--- config.mk ---
export PLATFORM = ihp-sg13g2
export DESIGN_NAME = gol_board_state
export DESIGN_NICKNAME = d
export VERILOG_FILES = /design/src/rtl/gol_pkg.sv /design/src/rtl/gol_bank.sv /design/src/rtl/gol_board_state.sv
export SDC_FILE = /design/constraint.sdc
export NUM_CORES = 1
export LEC_CHECK = 0
export BUFFER_PORTS_ARGS = -buffer_cell sg13g2_buf_2
export CAP_MARGIN = 20
export CORE_MARGIN = 25
export CORE_UTILIZATION = 56
export DETAILED_ROUTE_END_ITERATION = 6
export PLACE_DENSITY = 0.88
export SLEW_MARGIN = 10
export SYNTH_ARGS = -nofsm -noshare
export SYNTH_HDL_FRONTEND = slang
export SYNTH_HIERARCHICAL = 1
export SYNTH_SLANG_ARGS = --single-unit
--- constraint.sdc ---
create_clock -name clk -period 2 [get_ports clk]
set_input_delay 0.3 -clock clk [delete_from_list [all_inputs] [get_ports clk]]
set_output_delay 0.3 -clock clk [all_outputs]
set_load 0.02 [all_outputs]
--- src/rtl/gol_pkg.sv ---
// Shared types, default sizes and neighbour-row index helpers for the
// Game of Life board store.
// Optional build macro: GOL_TORUS_EN (rows wrap top-to-bottom when defined,
// dead boundary rows otherwise).
package gol_pkg;

    localparam int DEFAULT_WIDTH = 8;
    localparam int DEFAULT_ROWS  = 8;

    typedef logic [DEFAULT_WIDTH-1:0] row_t;

    // Neighbour lookup result: valid = 0 means "read as dead row".
    typedef struct packed {
        logic        valid;
        logic [31:0] idx;
    } nbr_t;

    // Row above the centre row (or none / wrapped, depending on build).
    function automatic nbr_t prev_row(input logic [31:0] ra, input logic [31:0] rows);
        nbr_t n;
        n.valid = 1'b0;
        n.idx   = '0;
        if (ra < rows) begin
            if (ra != 32'd0) begin
                n.valid = 1'b1;
                n.idx   = ra - 32'd1;
            end
`ifdef GOL_TORUS_EN
            else begin
                n.valid = 1'b1;
                n.idx   = rows - 32'd1;
            end
`endif
        end
        return n;
    endfunction

    // Row below the centre row (or none / wrapped, depending on build).
    function automatic nbr_t next_row(input logic [31:0] ra, input logic [31:0] rows);
        nbr_t n;
        n.valid = 1'b0;
        n.idx   = '0;
        if (ra < rows) begin
            if ((ra + 32'd1) < rows) begin
                n.valid = 1'b1;
                n.idx   = ra + 32'd1;
            end
`ifdef GOL_TORUS_EN
            else begin
                n.valid = 1'b1;
                n.idx   = 32'd0;
            end
`endif
        end
        return n;
    endfunction

endpackage

--- src/rtl/gol_bank.sv ---
// One ROWS x WIDTH board bank: single write port, three combinational
// neighbour read ports, a compare port used to detect changed rows, and an
// all-zero detect. Out-of-range addresses are ignored on write and read 0.
// Boundary behaviour follows GOL_TORUS_EN through the gol_pkg helpers.
import gol_pkg::*;

module gol_bank #(
    parameter int WIDTH   = DEFAULT_WIDTH,
    parameter int ROWS    = DEFAULT_ROWS,
    parameter int REGBITS = $clog2(ROWS)
) (
    input  logic               clk,
    input  logic               rst_n,
    input  logic               we,
    input  logic [REGBITS-1:0] wa,
    input  logic [WIDTH-1:0]   wd,
    input  logic [REGBITS-1:0] ra,
    output logic [WIDTH-1:0]   rd_above,
    output logic [WIDTH-1:0]   rd_cur,
    output logic [WIDTH-1:0]   rd_below,
    input  logic [REGBITS-1:0] cmp_addr,
    input  logic [WIDTH-1:0]   cmp_data,
    output logic               cmp_ne,
    output logic               zero
);

    logic [WIDTH-1:0] r_mem [ROWS];
    nbr_t             w_above_n;
    nbr_t             w_below_n;
    logic [WIDTH-1:0] w_cmp_row;
    logic [WIDTH-1:0] w_any;

    // Row storage; writes to addresses beyond ROWS-1 match no row and are dropped.
    always_ff @(posedge clk or negedge rst_n) begin
        if (!rst_n) begin
            for (int i = 0; i < ROWS; i++) begin
                r_mem[i] <= '0;
            end
        end else if (we) begin
            for (int i = 0; i < ROWS; i++) begin
                if (32'(wa) == 32'(i)) begin
                    r_mem[i] <= wd;
                end
            end
        end
    end

    // Combinational read muxes, compare-row fetch and OR-reduction of all rows.
    always_comb begin
        w_above_n = prev_row(32'(ra), 32'(ROWS));
        w_below_n = next_row(32'(ra), 32'(ROWS));
        rd_above  = '0;
        rd_cur    = '0;
        rd_below  = '0;
        w_cmp_row = '0;
        w_any     = '0;
        for (int i = 0; i < ROWS; i++) begin
            if (w_above_n.valid && (w_above_n.idx == 32'(i))) rd_above = r_mem[i];
            if (32'(ra) == 32'(i))                           rd_cur   = r_mem[i];
            if (w_below_n.valid && (w_below_n.idx == 32'(i))) rd_below = r_mem[i];
            if (32'(cmp_addr) == 32'(i))                     w_cmp_row = r_mem[i];
            w_any = w_any | r_mem[i];
        end
    end

    assign cmp_ne = (w_cmp_row != cmp_data);
    assign zero   = ~|w_any;

endmodule

--- src/rtl/gol_board_state.sv ---
// Double-buffered Game of Life board store. The current bank serves the
// neighbour read ports and seed loads; the shadow bank collects the next
// generation. A qualified commit swaps the banks in one cycle and updates
// generation count and stability.
// Optional build macro: GOL_TORUS_EN (toroidal row wrap on rd_above/rd_below).
import gol_pkg::*;

module gol_board_state #(
    parameter int WIDTH   = DEFAULT_WIDTH,
    parameter int ROWS    = DEFAULT_ROWS,
    parameter int REGBITS = $clog2(ROWS),
    parameter int GENBITS = 16
) (
    input  logic               clk,
    input  logic               rst_n,
    input  logic               load_en,
    input  logic [REGBITS-1:0] load_addr,
    input  logic [WIDTH-1:0]   load_data,
    input  logic               we,
    input  logic [REGBITS-1:0] wa,
    input  logic [WIDTH-1:0]   wd,
    input  logic               commit,
    input  logic [REGBITS-1:0] ra,
    output logic [WIDTH-1:0]   rd_above,
    output logic [WIDTH-1:0]   rd_cur,
    output logic [WIDTH-1:0]   rd_below,
    output logic               commit_ready,
    output logic               commit_ack,
    output logic [GENBITS-1:0] gen_count,
    output logic               stable,
    output logic               all_dead
);

    // r_bank_sel = 0: bank 0 is current, bank 1 is shadow; 1: the reverse.
    logic               r_bank_sel;
    logic [ROWS-1:0]    r_written;
    logic [ROWS-1:0]    r_diff;
    logic [GENBITS-1:0] r_gen;
    logic               r_stable;
    logic               r_ack;

    logic               w_b0_we, w_b1_we;
    logic [REGBITS-1:0] w_b0_wa, w_b1_wa;
    logic [WIDTH-1:0]   w_b0_wd, w_b1_wd;
    logic [WIDTH-1:0]   w_b0_above, w_b0_cur, w_b0_below;
    logic [WIDTH-1:0]   w_b1_above, w_b1_cur, w_b1_below;
    logic               w_b0_cmp_ne, w_b1_cmp_ne;
    logic               w_b0_zero, w_b1_zero;
    logic               w_cur_cmp_ne;
    logic [ROWS-1:0]    w_written_nx;
    logic [ROWS-1:0]    w_diff_nx;
    logic               w_take;

    // Seed loads go to the current bank, next-generation writes to the shadow.
    assign w_b0_we = r_bank_sel ? we        : load_en;
    assign w_b0_wa = r_bank_sel ? wa        : load_addr;
    assign w_b0_wd = r_bank_sel ? wd        : load_data;
    assign w_b1_we = r_bank_sel ? load_en   : we;
    assign w_b1_wa = r_bank_sel ? load_addr : wa;
    assign w_b1_wd = r_bank_sel ? load_data : wd;

    gol_bank #(
        .WIDTH   (WIDTH),
        .ROWS    (ROWS),
        .REGBITS (REGBITS)
    ) u_bank0 (
        .clk      (clk),
        .rst_n    (rst_n),
        .we       (w_b0_we),
        .wa       (w_b0_wa),
        .wd       (w_b0_wd),
        .ra       (ra),
        .rd_above (w_b0_above),
        .rd_cur   (w_b0_cur),
        .rd_below (w_b0_below),
        .cmp_addr (wa),
        .cmp_data (wd),
        .cmp_ne   (w_b0_cmp_ne),
        .zero     (w_b0_zero)
    );

    gol_bank #(
        .WIDTH   (WIDTH),
        .ROWS    (ROWS),
        .REGBITS (REGBITS)
    ) u_bank1 (
        .clk      (clk),
        .rst_n    (rst_n),
        .we       (w_b1_we),
        .wa       (w_b1_wa),
        .wd       (w_b1_wd),
        .ra       (ra),
        .rd_above (w_b1_above),
        .rd_cur   (w_b1_cur),
        .rd_below (w_b1_below),
        .cmp_addr (wa),
        .cmp_data (wd),
        .cmp_ne   (w_b1_cmp_ne),
        .zero     (w_b1_zero)
    );

    // Reads and change detection always come from the current bank.
    assign rd_above     = r_bank_sel ? w_b1_above  : w_b0_above;
    assign rd_cur       = r_bank_sel ? w_b1_cur    : w_b0_cur;
    assign rd_below     = r_bank_sel ? w_b1_below  : w_b0_below;
    assign all_dead     = r_bank_sel ? w_b1_zero   : w_b0_zero;
    assign w_cur_cmp_ne = r_bank_sel ? w_b1_cmp_ne : w_b0_cmp_ne;

    // Masks with this cycle's next-gen write merged in (rewrites replace the diff bit).
    always_comb begin
        w_written_nx = r_written;
        w_diff_nx    = r_diff;
        if (we) begin
            for (int i = 0; i < ROWS; i++) begin
                if (32'(wa) == 32'(i)) begin
                    w_written_nx[i] = 1'b1;
                    w_diff_nx[i]    = w_cur_cmp_ne;
                end
            end
        end
    end

    // Commit handshake: commit is a request, commit_ready says every row has
    // been written; the swap is taken when the request meets readiness (with
    // any same-cycle write counted) and no seed load is in progress.
    assign w_take       = commit && (&w_written_nx) && !load_en;
    assign commit_ready = &r_written;

    // Bank select, masks, generation counter, stability and the ack pulse.
    always_ff @(posedge clk or negedge rst_n) begin
        if (!rst_n) begin
            r_bank_sel <= 1'b0;
            r_written  <= '0;
            r_diff     <= '0;
            r_gen      <= '0;
            r_stable   <= 1'b0;
            r_ack      <= 1'b0;
        end else if (load_en) begin
            r_written  <= '0;
            r_diff     <= '0;
            r_gen      <= '0;
            r_stable   <= 1'b0;
            r_ack      <= 1'b0;
        end else if (w_take) begin
            r_bank_sel <= ~r_bank_sel;
            r_written  <= '0;
            r_diff     <= '0;
            r_gen      <= r_gen + 1'b1;
            r_stable   <= ~|w_diff_nx;
            r_ack      <= 1'b1;
        end else begin
            r_written  <= w_written_nx;
            r_diff     <= w_diff_nx;
            r_ack      <= 1'b0;
        end
    end

    assign commit_ack = r_ack;
    assign gen_count  = r_gen;
    assign stable     = r_stable;

endmodule

--- ihp-sg13g2_excerpts/config.mk ---
# Some lines of ihp-sg13g2/config.mk
# A value set with ?= is a default, which the design's own settings replace.
export DONT_USE_CELLS += \
sg13g2_lgcp_1 \
sg13g2_sighold \
sg13g2_slgcp_1 \
sg13g2_dfrbp_2
export MIN_ROUTING_LAYER    ?= Metal2
export MAX_ROUTING_LAYER    ?= Metal5
--- ihp-sg13g2_excerpts/tech.lef ---
# Some lines of ihp-sg13g2/lef/sg13g2_tech.lef
LAYER Metal1
  TYPE ROUTING ;
  DIRECTION HORIZONTAL ;
  PITCH 0.42 ;
  WIDTH 0.16 ;
END Metal1
LAYER Metal2
  TYPE ROUTING ;
  DIRECTION VERTICAL ;
  PITCH 0.48 ;
  WIDTH 0.20 ;
END Metal2
LAYER Metal3
  TYPE ROUTING ;
  DIRECTION HORIZONTAL ;
  PITCH 0.42 ;
  WIDTH 0.20 ;
END Metal3
LAYER Metal4
  TYPE ROUTING ;
  DIRECTION VERTICAL ;
  PITCH 0.48 ;
  WIDTH 0.20 ;
END Metal4
LAYER Metal5
  TYPE ROUTING ;
  DIRECTION HORIZONTAL ;
  PITCH 0.42 ;
  WIDTH 0.20 ;
END Metal5
# Some lines of ihp-sg13g2/lef/sg13g2_stdcell.lef
SITE CoreSite
  CLASS CORE ;
  SIZE 0.48 BY 3.78 ;
END CoreSite
--- ihp-sg13g2_excerpts/setRC.tcl ---
# Some lines of ihp-sg13g2/setRC.tcl
# kohm/um and pF/um, for estimates until the routed wires are extracted.
set_layer_rc -layer Metal2 -resistance 2.53519E-03 -capacitance 1.69121E-04
set_layer_rc -layer Metal3 -resistance 1.54329E-03 -capacitance 1.82832E-04
set_layer_rc -layer Metal4 -resistance 6.31424E-04 -capacitance 1.66454E-04
set_layer_rc -layer Metal5 -resistance 6.84051E-04 -capacitance 8.57431E-05
set_wire_rc -signal -resistance 2.07259E-03 -capacitance 1.73072E-04
set_wire_rc -clock -resistance 2.48603E-03 -capacitance 1.44812E-04
--- ihp-sg13g2_excerpts/cells.lib ---
/* Excerpt of the cell library that the flow read, with its values unchanged. It holds, for a
   selection of cell families, the type with the most instances after synthesis of run 1. Some cells
   of the worst setup path after synthesis of run 1 are included. Some of that path's arcs have
   their delay table, with only the index points near the path's slews and loads. Where several
   tables fit an arc's edges, the slowest sets its delay; tables that set no delay on this path are
   left out. Everything else is left out. */
/* ihp-sg13g2/lib/sg13g2_stdcell_typ_1p20V_25C.lib */
library (sg13g2_stdcell_typ_1p20V_25C) {
  delay_model : table_lookup;
  capacitive_load_unit (1,pf);
  leakage_power_unit : "1pW";
  time_unit : "1ns";
  voltage_unit : "1V";
  input_threshold_pct_fall : 50;
  input_threshold_pct_rise : 50;
  nom_temperature : 25;
  nom_voltage : 1.2;
  output_threshold_pct_fall : 50;
  output_threshold_pct_rise : 50;
  slew_lower_threshold_pct_fall : 20;
  slew_lower_threshold_pct_rise : 20;
  slew_upper_threshold_pct_fall : 80;
  slew_upper_threshold_pct_rise : 80;
  operating_conditions (sg13g2_stdcell_typ_1p20V_25C) {
    process : 1;
    temperature : 25;
    voltage : 1.2;
  }
  lu_table_template (TIMING_DELAY_7x7ds1) {
    variable_1 : input_net_transition;
    variable_2 : total_output_net_capacitance;
  }
  cell (sg13g2_a21oi_1) {
    area : 9.072;
    pin (Y) {
      direction : "output";
      function : "!((A1*A2)+B1)";
      timing () {
        related_pin : "B1";
        timing_sense : negative_unate;
        timing_type : combinational;
        when : "(A1 * !A2)";
        cell_fall (TIMING_DELAY_7x7ds1) {
          index_1 ("0.0186, 0.0966");
          index_2 ("0.001, 0.0234");
          values ( \
            "0.0222611, 0.0743531", \
            "0.0440485, 0.120523" \
          );
        }
      }
    }
    pin (A1) {
      direction : "input";
      capacitance : 0.00301392;
    }
    pin (A2) {
      direction : "input";
      capacitance : 0.00304949;
    }
    pin (B1) {
      direction : "input";
      capacitance : 0.00287829;
    }
  }
  cell (sg13g2_buf_8) {
    area : 23.5872;
    pin (X) {
      direction : "output";
      function : "A";
      timing () {
        related_pin : "A";
        timing_sense : positive_unate;
        timing_type : combinational;
        cell_rise (TIMING_DELAY_7x7ds1) {
          index_1 ("0.0186, 0.0966");
          index_2 ("0.001, 0.1872");
          values ( \
            "0.0558704, 0.128711", \
            "0.0936785, 0.167695" \
          );
        }
      }
    }
    pin (A) {
      direction : "input";
      capacitance : 0.00856578;
    }
  }
  cell (sg13g2_dfrbpq_1) {
    area : 48.9888;
    cell_leakage_power : 510.516;
    pin (Q) {
      direction : "output";
      function : "IQ";
    }
    pin (CLK) {
      direction : "input";
      capacitance : 0.00276968;
    }
    pin (D) {
      direction : "input";
      capacitance : 0.00141962;
    }
    pin (RESET_B) {
      direction : "input";
      capacitance : 0.00508666;
    }
    ff (IQ,IQN) {
      clear : "RESET_B'";
      clocked_on : "CLK";
      next_state : "D";
    }
  }
  cell (sg13g2_mux2_1) {
    area : 18.144;
    cell_leakage_power : 246.339;
    pin (X) {
      direction : "output";
      function : "(!S*A0)+(S*A1)";
      timing () {
        related_pin : "A1";
        timing_sense : positive_unate;
        timing_type : combinational;
        cell_rise (TIMING_DELAY_7x7ds1) {
          index_1 ("0.0186, 0.0966, 0.174");
          index_2 ("0.001, 0.0234, 0.039");
          values ( \
            "0.0739772, 0.147182, 0.190821", \
            "0.10688, 0.181721, 0.225516", \
            "0.128941, 0.206308, 0.25024" \
          );
        }
      }
    }
    pin (A0) {
      direction : "input";
      capacitance : 0.00278055;
    }
    pin (A1) {
      direction : "input";
      capacitance : 0.00288461;
    }
    pin (S) {
      direction : "input";
      capacitance : 0.00505031;
    }
  }
  cell (sg13g2_mux4_1) {
    area : 38.1024;
    pin (X) {
      direction : "output";
      function : "(A0*(!S0*!S1))+(A1*(S0*!S1))+(A2*(!S0*S1))+(A3*(S0*S1))";
      timing () {
        related_pin : "S0";
        timing_sense : negative_unate;
        timing_type : combinational;
        when : "(A2 * !A3 * S1)";
        cell_fall (TIMING_DELAY_7x7ds1) {
          index_1 ("0.0186, 0.0966");
          index_2 ("0.001, 0.0234");
          values ( \
            "0.194835, 0.275779", \
            "0.234428, 0.315231" \
          );
        }
      }
    }
    pin (A0) {
      direction : "input";
      capacitance : 0.0027824;
    }
    pin (A1) {
      direction : "input";
      capacitance : 0.00275974;
    }
    pin (A2) {
      direction : "input";
      capacitance : 0.00278105;
    }
    pin (A3) {
      direction : "input";
      capacitance : 0.00284281;
    }
    pin (S0) {
      direction : "input";
      capacitance : 0.00824878;
    }
    pin (S1) {
      direction : "input";
      capacitance : 0.00501805;
    }
  }
  cell (sg13g2_nand2_1) {
    area : 7.2576;
    cell_leakage_power : 81.2456;
    pin (Y) {
      direction : "output";
      function : "!(A*B)";
    }
    pin (A) {
      direction : "input";
      capacitance : 0.00288593;
    }
    pin (B) {
      direction : "input";
      capacitance : 0.00297812;
    }
  }
  cell (sg13g2_nand4_1) {
    area : 10.8864;
    pin (Y) {
      direction : "output";
      function : "!(A*B*C*D)";
      timing () {
        related_pin : "A";
        timing_sense : negative_unate;
        timing_type : combinational;
        cell_fall (TIMING_DELAY_7x7ds1) {
          index_1 ("0.0186, 0.0966");
          index_2 ("0.001, 0.0234, 0.039");
          values ( \
            "0.0571422, 0.23621, 0.358715", \
            "0.0832838, 0.269501, 0.392465" \
          );
        }
      }
    }
    pin (A) {
      direction : "input";
      capacitance : 0.00287103;
    }
    pin (B) {
      direction : "input";
      capacitance : 0.00301034;
    }
    pin (C) {
      direction : "input";
      capacitance : 0.00302907;
    }
    pin (D) {
      direction : "input";
      capacitance : 0.00299934;
    }
  }
  cell (sg13g2_nor2_1) {
    area : 7.2576;
    cell_leakage_power : 82.9235;
    pin (Y) {
      direction : "output";
      function : "!(A+B)";
    }
    pin (A) {
      direction : "input";
      capacitance : 0.00304068;
    }
    pin (B) {
      direction : "input";
      capacitance : 0.00291906;
    }
  }
  cell (sg13g2_nor3_1) {
    area : 9.072;
    pin (Y) {
      direction : "output";
      function : "!(A+B+C)";
      timing () {
        related_pin : "B";
        timing_sense : negative_unate;
        timing_type : combinational;
        cell_rise (TIMING_DELAY_7x7ds1) {
          index_1 ("0.0186, 0.0966");
          index_2 ("0.001, 0.0234, 0.039");
          values ( \
            "0.0713288, 0.270165, 0.406929", \
            "0.0964829, 0.298894, 0.436026" \
          );
        }
      }
    }
    pin (A) {
      direction : "input";
      capacitance : 0.00301098;
    }
    pin (B) {
      direction : "input";
      capacitance : 0.00302226;
    }
    pin (C) {
      direction : "input";
      capacitance : 0.00289876;
    }
  }
  cell (sg13g2_o21ai_1) {
    area : 9.072;
    cell_leakage_power : 126.64;
    pin (Y) {
      direction : "output";
      function : "!((A1+A2)*B1)";
    }
    pin (A1) {
      direction : "input";
      capacitance : 0.00337155;
    }
    pin (A2) {
      direction : "input";
      capacitance : 0.0033406;
    }
    pin (B1) {
      direction : "input";
      capacitance : 0.00320963;
    }
  }
  cell (sg13g2_xor2_1) {
    area : 14.5152;
    pin (X) {
      direction : "output";
      function : "(A^B)";
      timing () {
        related_pin : "B";
        timing_sense : positive_unate;
        timing_type : combinational;
        when : "!A";
        cell_fall (TIMING_DELAY_7x7ds1) {
          index_1 ("0.0186, 0.0966");
          index_2 ("0.001, 0.0234");
          values ( \
            "0.0809645, 0.141876", \
            "0.112178, 0.174534" \
          );
        }
      }
    }
    pin (A) {
      direction : "input";
      capacitance : 0.00574527;
    }
    pin (B) {
      direction : "input";
      capacitance : 0.00513561;
    }
  }
}
# --- Cells and area after synthesis of run 1, for the excerpt's cell types ---
synth_cell_usage:
  columns: ["cell_type", "count", "area_um2"]
  rows:
  - ["mux2_1", 261, 4735.6]
  - ["dfrbpq_1", 163, 7985.2]
  - ["o21ai_1", 98, 889.1]
  - ["nor2_1", 73, 529.8]
  - ["nand2_1", 72, 522.5]
  - ["a21oi_1", 59, 535.2]
  - ["mux4_1", 36, 1371.7]
  - ["nand4_1", 16, 174.2]
  - ["nor3_1", 15, 136.1]
  - ["xor2_1", 12, 174.2]
  - ["buf_8", 7, 165.1]
  - ["types not in the excerpt (27)", 374, 3838.8]
  - ["all cells", 1186, 21057.4]

# --- Worst setup path after synthesis of run 1, arc by arc ---
# No wires, ideal clock.
synth_path_start:
  path_kind: "input-to-reg"
  port_arrival_ns: 0.3000
synth_path_arcs:
  columns: ["cell_type", "arc", "edge_in_out", "in_slew_ns", "load_pF", "cell_delay_ns", "out_arrival_ns"]
  rows:
  - ["buf_8", "A->X", "rise->rise", 0.0000, 0.0263, 0.0567, 0.3567]
  - ["buf_16", "A->X", "rise->rise", 0.0257, 0.0800, 0.0751, 0.4318]
  - ["mux4_1", "S0->X", "rise->fall", 0.0340, 0.0028, 0.2093, 0.6411]
  - ["mux2_1", "A1->X", "fall->fall", 0.0380, 0.0050, 0.1185, 0.7596]
  - ["xor2_1", "B->X", "fall->fall", 0.0414, 0.0058, 0.1033, 0.8628]
  - ["nor4_2", "A->Y", "fall->rise", 0.0579, 0.0029, 0.1355, 0.9983]
  - ["nand4_1", "A->Y", "rise->fall", 0.0903, 0.0028, 0.0964, 1.0948]
  - ["mux2_1", "A1->X", "fall->fall", 0.0801, 0.0083, 0.1465, 1.2412]
  - ["buf_1", "A->X", "fall->fall", 0.0511, 0.0280, 0.1324, 1.3736]
  - ["nor3_1", "B->Y", "fall->rise", 0.0936, 0.0030, 0.1131, 1.4868]
  - ["a21oi_1", "B1->Y", "rise->fall", 0.0835, 0.0030, 0.0469, 1.5336]
  - ["nor4_1", "B->Y", "fall->rise", 0.0466, 0.0029, 0.1430, 1.6766]
  - ["mux2_1", "A1->X", "rise->rise", 0.1150, 0.0014, 0.1135, 1.7901]
synth_capture:
  arrival_time_ns: 1.7901
  required_time_ns: 1.8810
  setup_slack_ns: 0.0909

==> metrics.log, run 1 <==
INFO  metric run_status = finished with violations
INFO  metric violations = max-fanout violations, negative setup slack
INFO  metric clock-root-buffer = buf_8
INFO  metric grt_first_pass_wirelength = roughly 80,000 µm
INFO  metric number_of_well_tap_cells_placed = 0
INFO  metric count_of_endpoints_failing_setup_in_the_final_report = 1
INFO  metric worstSetupStartpointType = flop
INFO  metric timing.clock.skew = ~0.011 ns
INFO  metric critical_path_peak_fanout = 6
INFO  metric aggregate_global_route_resource_usage = a little under an eighth
INFO  metric route.vias.total = 11,300
INFO  metric timing.hold.worst.class = in2reg
INFO  metric number_of_max_fanout_violations_in_the_final_report = 1
INFO  metric synth_top_flop_cell = dfrbpq_1
INFO  metric reg2reg_depth = 12
INFO  metric syn-num-nets = around 1,200
INFO  metric fp-row-count = 50
INFO  metric post-dp-hpwl = just over 40,000 µm
INFO  metric ios = 74
INFO  metric floorplan.die_area = 0.0595 mm²
INFO  metric crit_start = u_bank1/r_mem[41]
INFO  metric synth-seq-cells = 163
INFO  metric area_growth_syn_to_layout = 16.1%
INFO  metric avgViaCountPerCell = between 7 and 8
INFO  metric worst_path_setup_slack_after_routing = -0.00877 ns
INFO  metric final-instance-count-excl-fill = ~1,500
INFO  metric grt_pass1_vias = ~11,000
INFO  metric syn_area = 0.0211 mm²
INFO  metric rr_endpoint = stable
INFO  metric clk_pin_slew = ~0.030 ns
INFO  metric final.min_clock_period = about 2 ns
INFO  metric cts_tree = built
INFO  metric holdBufCountCts = 0
INFO  metric drc = 0
INFO  metric clock_latency = approximately 0.38 ns
INFO  metric report.final.hold_viol_count = 0
INFO  metric slew_violations = 0
INFO  metric ff_to_ff_setup_slack = -0.009 ns
INFO  metric largest_net_degree_at_the_start_of_global_routing = 17
INFO  metric setup-tns-final = -0.00877 ns
INFO  metric hold_ws = 0.143 ns
INFO  metric dieHeight = roughly 240 µm
INFO  metric nFillCells = approximately 1,600
INFO  metric synth_warnings = 5
INFO  metric grt_setup_unrepaired = yes
INFO  metric initial_core_util = 57.6%
INFO  metric drt_first_pass_iters = 5
INFO  metric tightest_slew = approximately 0.53 ns
INFO  metric detail_route.wirelength = between 50,000 and 60,000 µm
INFO  metric place.gp.congestion = ~0.62
INFO  metric avgSynthCellArea = between 15 and 20 µm²
INFO  metric hold_start = load_en
INFO  metric max_freq = around 500 MHz
INFO  metric syn_inst = about 1,200
INFO  metric detailedPlace.worstSlack = -0.313 ns
INFO  metric cts-htree-levels = 5
INFO  metric remaining_global_route_overflow = 0
INFO  metric worst_ep_required_time = about 2.3 ns
INFO  metric dp_cells = 1,404
INFO  metric drt_first_iter_violations = 1,160
INFO  metric power.density_cell_area = ~470 mW/mm²
INFO  metric max_cap_violations = 0
INFO  metric timing.critical_path.arrival = approximately 2.3 ns
INFO  metric clock_sinks = 163
INFO  metric synth_top_cell_area_share = 37.9%
INFO  metric insertedDiodeCount = 0
INFO  metric grt_antenna_before_repair = 0
INFO  metric cts-buffers-inserted = between 40 and 50
INFO  metric power.ir.vdd_worst = approximately 12 mV
INFO  metric routed_length_per_placed_instance = roughly 37 µm
INFO  metric nNetsFinal = 1,487
INFO  metric leading_cell_types_in_the_layout_fill_and_taps_excluded = 259 x mux2_1, 200 x buf_1, 155 x dfrbpq_1
INFO  metric floorplan.core_area = between 0.03 and 0.04 mm²
INFO  metric ys_seq_area_share = a little under two fifths
INFO  metric setup.worst_path.class = reg2reg
INFO  metric post-synth-top-area-cell = dfrbpq_1
INFO  metric post-route-period-util = 100%
INFO  metric synth.area.top_cells = dfrbpq_1 38%, mux2_1 22%, mux4_1 6.5%
INFO  metric synth_cell_type_count = 38
INFO  metric worstSetupEndpointType = flop
INFO  metric worst_setup_path_endpoint = stable
INFO  metric post_route_cells_drive_above_1_share = about 15%
INFO  metric layout_commonest_cell = mux2_1
INFO  metric final_antenna_violating_net_count = 0
INFO  metric die-width = approximately 240 µm
INFO  metric timing.max_slew.rel_slack = between 70% and 80%
INFO  metric power.leakage = about 950 nW
INFO  metric worst_r2r_startpoint = u_bank1/r_mem[41]
INFO  metric cts-root-to-sink-buffers = 3
INFO  metric portBuffers = 73
## timing repair
action | in CTS | in global routing
pin swaps | 2 | 7
cloned | 0 | 0
endpoints found under the setup margin | 1 | 9
setup buffers | 0 | 2
gates resized for setup | 2 | 41
## metal layers
layer   wire, µm  vias to the layer above  GRT usage, %  part of all wire [%]
Metal1         -                     5112             -                     -
Metal2     24900                     5260          29.6                    46
Metal3     22700                      920          17.7                    42
Metal4      6450                       36         0.926                    12
Metal5       224                        -             0                  0.41
## final cells by class
| class | count | area, µm² | area share [%] |
|---|---|---|---|
| multi-input combinational | 886 | 11900 | 48.7 |
| sequential | 163 | 8000 | 32.7 |
| timing repair buffer | 329 | 2880 | 11.8 |
| clock buffer | 49 | 1500 | 6.15 |
| inverter | 28 | 154 | 0.631 |
| clock inverter | 3 | 16.3 | 0.0668 |
## how the worst min path moves through the flow
stage	to	slack (ns)	cells after the start
3_3_place_gp	r_written[7]	0.30	2
4_1_cts	gen_count[11]	0.12	2
3_5_place_dp	r_written[4]	0.31	2
2_1_floorplan	r_written[2]	0.28	2
5_1_grt	gen_count[11]	0.13	2
6_report	gen_count[11]	0.14	2
## Yosys cell counts, types with 18 or more instances
master	instances
mux2_1	261
dfrbpq_1	163
o21ai_1	98
nor2_1	73
nand2_1	72
a22oi_1	61
a21oi_1	59
buf_1	51
buf_2	38
nor4_1	37
mux4_1	36
inv_1	27
nor2b_1	21
nand3_1	19
a221oi_1	18
## metrics by stage
| stage | util (%) | instance area, µm² | power [mW] |
|---|---|---|---|
| finish | 66.9 | 24500 | 11.5 |
| global route | 66.9 | 24500 | 11.8 |
| CTS | 66.2 | 24200 | 11.3 |
| detailed placement | 62.0 | 22700 | 7.81 |
| global placement | 62.0 | 22700 | 7.72 |
| floorplan | - | 21100 | 6.92 |
## critical path: stages, from the launching register on
cell	delay [ns]
dfrbpq_1	0.25
mux2_1	0.16
mux4_1	0.19
a21oi_1	0.09
xnor2_1	0.09
a21oi_1	0.13
nand4_1	0.16
mux2_2	0.23
buf_1	0.11
nor3_1	0.11
a21oi_1	0.05
nor4_1	0.18
mux2_1	0.14
## state kept, by name (all words and copies together) (netlist names)
signal and cells:
r_diff 8, u_bank1/r_mem 64, gen_count 16, stable 1, r_written 8, u_bank0/r_mem 64
commit_ack 1, r_bank_sel 1
## where the power goes
| part | internal, mW | switching (mW) |
|---|---|---|
| clock | 2.38 | 1.10 |
| combinational | 1.20 | 1.23 |
| sequential | 5.13 | 0.433 |
## logic make-up (layout without fill, tap and decap cells)
kind of cell	after synthesis	count (layout)	share of synthesized area, %
simple gates	324	324	13.9
mux	297	297	29.0
compound gates	249	249	11.9
flops	163	163	37.9
buf+inv	137	409	6.10
xor+xnor	16	16	1.10
(Power assumes the default switching activity.)
==> run 2: changes to the inputs <==
--- a/config.mk
+++ b/config.mk
@@ -5,11 +5,13 @@
 export SDC_FILE = /design/constraint.sdc
 export NUM_CORES = 1
 export LEC_CHECK = 0
+export ABC_AREA = 1
 export BUFFER_PORTS_ARGS = -buffer_cell sg13g2_buf_2
 export CAP_MARGIN = 20
 export CORE_MARGIN = 25
 export CORE_UTILIZATION = 56
 export DETAILED_ROUTE_END_ITERATION = 6
+export MAX_ROUTING_LAYER = Metal4
 export PLACE_DENSITY = 0.88
 export SLEW_MARGIN = 10
 export SYNTH_ARGS = -nofsm -noshare
==> run 2 against run 1 <==
  * Clock-buffer cell count did not move
  * First-iteration DRC count up 23%
  * Sequential cell count unchanged
  * Non-clock buffer count increased by 1
  * Final cell count up 20%
  * Critical path type is now reg2out
  * Largest cell class unchanged
  * Critical endpoint is now all_dead
  * The flow finishes with violations (max-fanout violations)
  * Wire length rose by 2.8%
  * Sequential power decreased by 2%
  * Clock power barely moved
  * Combinational power shrank 26%
  * Total power fell by 6.3%
  * Synthesized cell count grew 21%
==> metrics.log, run 2 <==
INFO  metric violations = max-fanout violations
INFO  metric final.min_clock_period = 1.95 ns (-0.0607 ns)
INFO  metric drt_first_pass_iters = 5 (unchanged)
INFO  metric dieHeight = 237 µm (-2.7%)
INFO  metric critical_path_peak_fanout = 5 (-1)
INFO  metric run_status = finished with violations
INFO  metric portBuffers = 73 (unchanged)
INFO  metric drc = 0 (unchanged)
INFO  metric power_report.internal_total = 8.04 mW (-7.6%)
INFO  metric whs_endpoint = gen_count[3]
INFO  metric nNetsFinal = 1,772 (+19%)
INFO  metric post_route_cells_drive_above_1_share = 17.0% (+2.2 points)
INFO  metric synth.area.top_cells = dfrbpq_1 41%, nand2_1 13%, a22oi_1 8.0%
INFO  metric reg2reg_depth = 17 (+5)
INFO  metric layout_commonest_cell = nand2_1
INFO  metric aggregate_global_route_resource_usage = 18.0% (+6.3 points)
INFO  metric seq_power_share = 50.9% (+2.4 points)
INFO  metric ys_seq_area_share = 40.7% (+2.7 points)
INFO  metric max_freq = 513 MHz (+3.1%)
INFO  metric power.switching = 2.70 mW (-2.2%)
INFO  metric synth-seq-cells = 163 (unchanged)
INFO  metric floorplan.die_area = 0.0563 mm² (-5.4%)
INFO  metric insertedDiodeCount = 0 (unchanged)
INFO  metric timing.critical_path.arrival = 1.65 ns (-0.61 ns)
INFO  metric worstSetupEndpointType = output port
INFO  metric syn-num-nets = 1,465 (+20%)
INFO  metric synth_most_common_cell = nand2_1
INFO  metric grt_first_pass_wirelength = 84,400 µm (+5.4%)
INFO  metric fp-row-count = 49 (-2.0%)
INFO  metric report.final.hold_viol_count = 0 (unchanged)
INFO  metric avgViaCountPerCell = 7.28 (-6.3%)
INFO  metric ff_to_ff_setup_slack = 0.23 ns (+0.24 ns)
INFO  metric yosys-top-cells-count = 349 x nand2_1, 163 x dfrbpq_1, 144 x a22oi_1
INFO  metric dp_cells = 1,692 (+21%)
INFO  metric place.gp.congestion = 0.811 (+32%)
INFO  metric clk_pin_slew = 0.03 ns (about the same)
INFO  metric tightest_slew = 0.419 ns (-0.113 ns)
INFO  metric route.vias.total = 12,700 (+12%)
INFO  metric hold_start = load_en
INFO  metric avgSynthCellArea = 13.7 µm² (-23%)
INFO  metric grt_pass1_vias = 11,800 (+11%)
INFO  metric routed_length_per_placed_instance = 32.0 µm (-14%)
INFO  metric power.leakage = 867 nW (-9.1%)
INFO  metric post-route-period-util = 97.4% (-3.0 points)
INFO  metric post-synth-top-area-cell = dfrbpq_1
INFO  metric remaining_global_route_overflow = 0 (unchanged)
INFO  metric ios = 74 (unchanged)
INFO  metric clock_power_share = 32.4% (+2.1 points)
INFO  metric count_of_endpoints_failing_setup_in_the_final_report = 0 (-1)
INFO  metric detail_route.wirelength = 55,800 µm (+2.8%)
INFO  metric clock-root-buffer = buf_8
INFO  metric drt_first_iter_violations = 1,427 (+23%)
INFO  metric synth_top_flop_cell = dfrbpq_1
INFO  metric cts-htree-levels = 5 (unchanged)
INFO  metric post-dp-hpwl = 43,900 µm (+7.6%)
INFO  metric max_cap_violations = 0 (unchanged)
INFO  metric area_growth_syn_to_layout = 18.8%
INFO  metric final_antenna_violating_net_count = 0 (unchanged)
INFO  metric number_of_well_tap_cells_placed = 0 (unchanged)
INFO  metric worstSetupStartpointType = flop
INFO  metric grt_antenna_before_repair = 0 (unchanged)
INFO  metric power.ir.vdd_worst = 9.24 mV (-21%)
INFO  metric synth_top_cell_area_share = 40.7% (+2.7 points)
INFO  metric floorplan.core_area = 0.0346 mm² (-5.4%)
INFO  metric syn_inst = 1,435 (+21%)
INFO  metric synth_cell_type_count = 31 (-18%)
INFO  metric timing.max_slew.rel_slack = 83.3% (+4.5 points)
INFO  metric sw_frac_of_total = 25.1% (+1.1 points)
INFO  metric leading_cell_types_in_the_layout_fill_and_taps_excluded = 349 x nand2_1, 218 x buf_1, 162 x dfrbpq_1
INFO  metric cts-buffers-inserted = 49 (unchanged)
INFO  metric setup.worst_path.class = reg2out
INFO  metric hold_ws = 0.204 ns (+0.0609 ns)
INFO  metric clock_latency = 0.39 ns (about the same)
INFO  metric worst_r2r_startpoint = u_bank1/r_mem[17]
INFO  metric timing.hold.worst.class = in2reg
INFO  metric slew_violations = 0 (unchanged)
INFO  metric syn_area = 0.0196 mm² (-6.7%)
INFO  metric power.combinational.fraction = 16.7% (-4.5 points)
INFO  metric initial_core_util = 56.8% (-0.82 points)
INFO  metric holdBufCountCts = 0 (unchanged)
INFO  metric whs_path_depth = 4 (+2)
INFO  metric largest_net_degree_at_the_start_of_global_routing = 17 (unchanged)
INFO  metric clock_sinks = 163 (unchanged)
INFO  metric cts_tree = built
INFO  metric power.density_cell_area = 461 mW/mm² (-1.8%)
INFO  metric synth_warnings = 5 (unchanged)
INFO  metric die-width = 237 µm (-2.7%)
INFO  metric final-instance-count-excl-fill = 1,743 (+20%)
INFO  metric cts-root-to-sink-buffers = 3 (unchanged)
INFO  metric rr_endpoint = stable
INFO  metric number_of_max_fanout_violations_in_the_final_report = 1 (unchanged)
INFO  metric timing.clock.skew = 0.0168 ns (+0.00587 ns)
INFO  metric worst_ep_required_time = 1.70 ns (-0.55 ns)
-- run 2: worst max-delay path by stage --
stage,startpoint,endpoint,cells past startpoint
6_report,u_bank1/r_mem[54],all_dead,6
5_1_grt,u_bank1/r_mem[54],all_dead,6
4_1_cts,u_bank1/r_mem[9],all_dead,6
3_5_place_dp,wa[2],stable,21
3_3_place_gp,wa[0],stable,19
2_1_floorplan,wa[2],stable,19
-- run 2: cells by family after synthesis --
family                 synth area share, %
AND/OR/NAND/NOR                       33.7
flip-flops                            40.7
XOR/XNOR                            0.0739
buffers and inverters                 6.45
AO/OA/AOI/OAI                         16.7
multiplexers                          2.40
-- run 2: power by group through the flow --
stage                     combinational, mW  clock, mW  sequential [mW]
after floorplan                       0.886          0             5.38
after global placement                 1.64          0             5.46
after detailed placement               1.71          0             5.46
after CTS                              1.73       3.49             5.43
after global routing                   1.92       3.64             5.49
final                                  1.79       3.48             5.47
-- run 2: metrics by stage --
stage          instance area, µm²  total power, mW  setup slack (ns)  util (%)  setup TNS (ns)
6_report                    23300             10.7            0.0519      67.4               0
2_1_floorplan               19600             6.26             0.221         -               0
4_1_cts                     23200             10.7            0.0225      67.1               0
5_1_grt                     23300             11.1          -0.00146      67.4        -0.00146
3_3_place_gp                21700             7.10           -0.0849      62.7         -0.0849
3_5_place_dp                21700             7.17            -0.128      62.7          -0.128
-- run 2: critical path: stages (launching register included) --
cell and delay [ns]:
dfrbpq_1 0.20, buf_1 0.16, nor4_2 0.18, nand4_1 0.17, nor4_2 0.28, mux2_1 0.18, buf_2 0.11
-- run 2: timing repair --
item | in CTS | in global routing
gates resized for setup | 5 | 11
pin swaps | 0 | 3
endpoints found under the hold margin | 0 | 0
endpoints found under the setup margin | 8 | 9
setup buffers | 0 | 1
-- run 2: routing by layer --
metal | wire length (µm) | vias to the layer above | GRT usage, %
Metal5 | 0 | - | -
Metal4 | 8500 | 0 | 2.48
Metal3 | 23900 | 1236 | 19.7
Metal2 | 23400 | 5700 | 31.3
Metal1 | - | 5759 | -
-- run 2: cell type report --
cell class / count / area, µm²
flip-flops and latches: 163 / 7990
inverters: 78 / 495
clock buffers: 49 / 1500
repair buffers: 330 / 2820
fillers: 1669 / 11300
clock inverters: 3 / 16.3
multi-input cells: 1120 / 10500
==> run 3: changes to the inputs <==
--- a/config.mk
+++ b/config.mk
@@ -9,10 +9,11 @@
 export BUFFER_PORTS_ARGS = -buffer_cell sg13g2_buf_2
 export CAP_MARGIN = 20
 export CORE_MARGIN = 25
-export CORE_UTILIZATION = 56
+export CORE_UTILIZATION = 57
+export CTS_BUF_LIST = sg13g2_buf_4
 export DETAILED_ROUTE_END_ITERATION = 6
 export MAX_ROUTING_LAYER = Metal4
-export PLACE_DENSITY = 0.88
+export PLACE_DENSITY = 0.89
 export SLEW_MARGIN = 10
 export SYNTH_ARGS = -nofsm -noshare
 export SYNTH_HDL_FRONTEND = slang
==> run 3 against run 2 <==
  * Largest power group unchanged
  * Critical endpoint is now rd_cur[1]
  * Design area shrank 4.1%
  * Die area is 1.4% lower
  * Clock skew increased by 0.0011 ns
  * Utilization fell by 0.73 points
  * Highest routed layer unchanged
  * Sequential power up 2%
  * The run still ends with max-fanout violations unresolved
==> metrics.log, run 3 (synthesis gave the netlist of run 2 again) <==
INFO  metric power.ir.vdd_worst = 10.7 mV (+16%)
INFO  metric power.combinational.fraction = 18.0% (+1.3 points)
INFO  metric insertedDiodeCount = 0 (unchanged)
INFO  metric cts-buffers-inserted = 49 (unchanged)
INFO  metric post_route_cells_drive_above_1_share = 18.1% (+1.2 points)
INFO  metric seq_power_share = 62.3% (+11 points)
INFO  metric cts-root-to-sink-buffers = 3 (unchanged)
INFO  metric layout_commonest_cell = nand2_1
INFO  metric drc = 0 (unchanged)
INFO  metric max_cap_violations = 0 (unchanged)
INFO  metric worst_ep_required_time = 1.70 ns (about the same)
INFO  metric dieHeight = 236 µm (-0.70%)
INFO  metric leading_cell_types_in_the_layout_fill_and_taps_excluded = 349 x nand2_1, 175 x buf_1, 161 x dfrbpq_1
INFO  metric cts-htree-levels = 5 (unchanged)
INFO  metric hold_ws = 0.0796 ns (-0.125 ns)
INFO  metric area_growth_syn_to_layout = 13.9%
INFO  metric holdBufCountCts = 0 (unchanged)
INFO  metric slew_violations = 0 (unchanged)
INFO  metric power.density_cell_area = 400 mW/mm² (-13%)
INFO  metric violations = max-fanout violations
INFO  metric post-dp-hpwl = 43,300 µm (-1.4%)
INFO  metric power.leakage = 832 nW (-4.0%)
INFO  metric drt_first_iter_violations = 1,683 (+18%)
INFO  metric number_of_well_tap_cells_placed = 0 (unchanged)
INFO  metric largest_net_degree_at_the_start_of_global_routing = 17 (unchanged)
INFO  metric report.final.hold_viol_count = 0 (unchanged)
INFO  metric post-route-period-util = 97.6% (+0.23 points)
INFO  metric nFillCells = 1,650 (-1.1%)
INFO  metric clock_sinks = 163 (unchanged)
INFO  metric initial_core_util = 58.6% (+1.8 points)
INFO  metric floorplan.die_area = 0.0555 mm² (-1.4%)
INFO  metric grt_antenna_before_repair = 0 (unchanged)
INFO  metric final-instance-count-excl-fill = 1,708 (-2.0%)
INFO  metric final_antenna_violating_net_count = 0 (unchanged)
INFO  metric floorplan.core_area = 0.0335 mm² (-3.0%)
INFO  metric clock_latency = 0.42 ns (+0.03 ns)
INFO  metric portBuffers = 73 (unchanged)
INFO  metric aggregate_global_route_resource_usage = 17.7% (-0.27 points)
INFO  metric number_of_max_fanout_violations_in_the_final_report = 1 (unchanged)
INFO  metric postLayoutCoreUtil = 66.7% (-0.73 points)
INFO  metric grt_first_pass_wirelength = 82,300 µm (-2.5%)
INFO  metric power_report.internal_total = 6.52 mW (-19%)
INFO  metric count_of_endpoints_failing_setup_in_the_final_report = 0 (unchanged)
INFO  metric drt_first_pass_iters = 7 (+2)
INFO  metric run_status = finished with violations
INFO  metric overall_power = 8.94 mW (-17%)
INFO  metric nNetsFinal = 1,737 (-2.0%)
INFO  metric worstSetupStartpointType = input pin
INFO  metric fp-row-count = 48 (-2.0%)
INFO  metric avgViaCountPerCell = 7.41 (+1.8%)
INFO  metric dp_cells = 1,671 (-1.2%)
INFO  metric setup.worst_path.class = in2out
INFO  metric detail_route.wirelength = 54,900 µm (-1.5%)
INFO  metric ios = 74 (unchanged)
INFO  metric remaining_global_route_overflow = 0 (unchanged)
INFO  metric tightest_slew = 0.380 ns (-0.0387 ns)
INFO  metric die-width = 236 µm (-0.70%)
INFO  metric route.vias.total = 12,700 (-0.26%)
INFO  metric grt_pass1_vias = 11,500 (-2.4%)
INFO  metric timing.hold.worst.class = in2reg
INFO  metric detailedPlace.worstSlack = -0.186 ns (-0.0588 ns)
INFO  metric clock-root-buffer = buf_4
INFO  metric timing.clock.skew = 0.0179 ns (+0.00107 ns)
INFO  metric power.switching = 2.42 mW (-10%)
INFO  metric clock_power_share = 19.7% (-13 points)
INFO  metric final.min_clock_period = 1.95 ns (+0.00451 ns)
INFO  metric critical_path_peak_fanout = 8 (+3)
INFO  metric clk_pin_slew = 0.04 ns (about the same)
INFO  metric routed_length_per_placed_instance = 32.2 µm (+0.50%)
INFO  metric cts_tree = built
INFO  metric sw_frac_of_total = 27.1% (+2.0 points)
INFO  metric worst_path_setup_slack_after_routing = 0.0474 ns (-0.00451 ns)
INFO  metric max_freq = 512 MHz (-0.23%)
INFO  metric timing.critical_path.arrival = 1.65 ns (about the same)
INFO  metric place.gp.congestion = 0.828 (+2.0%)
INFO  metric timing.max_slew.rel_slack = 84.8% (+1.5 points)
INFO  metric worstSetupEndpointType = output port
-- run 3: through the flow --
step	area, µm²	setup TNS [ns]
after floorplan	19600	0
after global placement	21500	-0.0953
after detailed placement	21500	-0.186
after CTS	22300	0
after global routing	22400	-0.0392
final	22400	0
-- run 3: power groups by stage --
stage / clock network, mW / registers (mW) / logic, mW
floorplan: 0 / 5.38 / 0.886
global placement: 0 / 5.50 / 1.55
detailed placement: 0 / 5.50 / 1.62
CTS: 1.74 / 5.46 / 1.63
global route: 1.89 / 5.59 / 1.73
finish: 1.76 / 5.57 / 1.61
-- run 3: final cells by class --
| type | count | area, µm² | area share (%) |
|---|---|---|---|
| Multi-Input combinational cell | 1120 | 10600 | 47.2 |
| Sequential cell | 163 | 7990 | 35.7 |
| Timing Repair Buffer | 295 | 2590 | 11.6 |
| Clock buffer | 49 | 711 | 3.18 |
| Inverter | 78 | 495 | 2.21 |
| Clock inverter | 3 | 16.3 | 0.0730 |
-- run 3: layer usage --
metal	global-route usage (%)	up-vias	wire length (µm)	part of all wire, %
Metal1	-	5698	-	-
Metal2	30.4	5654	22700	41
Metal5	-	-	0	0
Metal4	2.36	0	8370	15
Metal3	19.9	1310	23800	43
-- run 3: path summary, 6_finish.rpt --
kind	from	end	slack [ns]	cells after the start
worst max-delay path	ra[1]	rd_cur[1]	0.05	11
worst min-delay path	load_en	gen_count[11]	0.08	2
worst max register to register	u_bank0/r_mem[12]	stable	0.14	16
worst min register to register	gen_count[8]	gen_count[8]	0.33	2
max in group asynchronous	rst_n	u_bank1/r_mem[50]	1.11	4
min in group asynchronous	rst_n	r_diff[3]	0.39	2
-- run 3: repair_timing --
action / in CTS / in global routing
setup buffers: 0 / 1
endpoints found under the setup margin: 1 / 8
gates resized for setup: 2 / 24
pin swaps: 1 / 7
-- run 3: critical path: stages --
cell and delay, ns:
buf_2 0.11, inv_1 0.10, nor2_1 0.10, nand2_1 0.07
inv_1 0.18, buf_1 0.24, buf_1 0.17, a22oi_1 0.08
nand4_1 0.08, mux2_1 0.12, buf_2 0.11
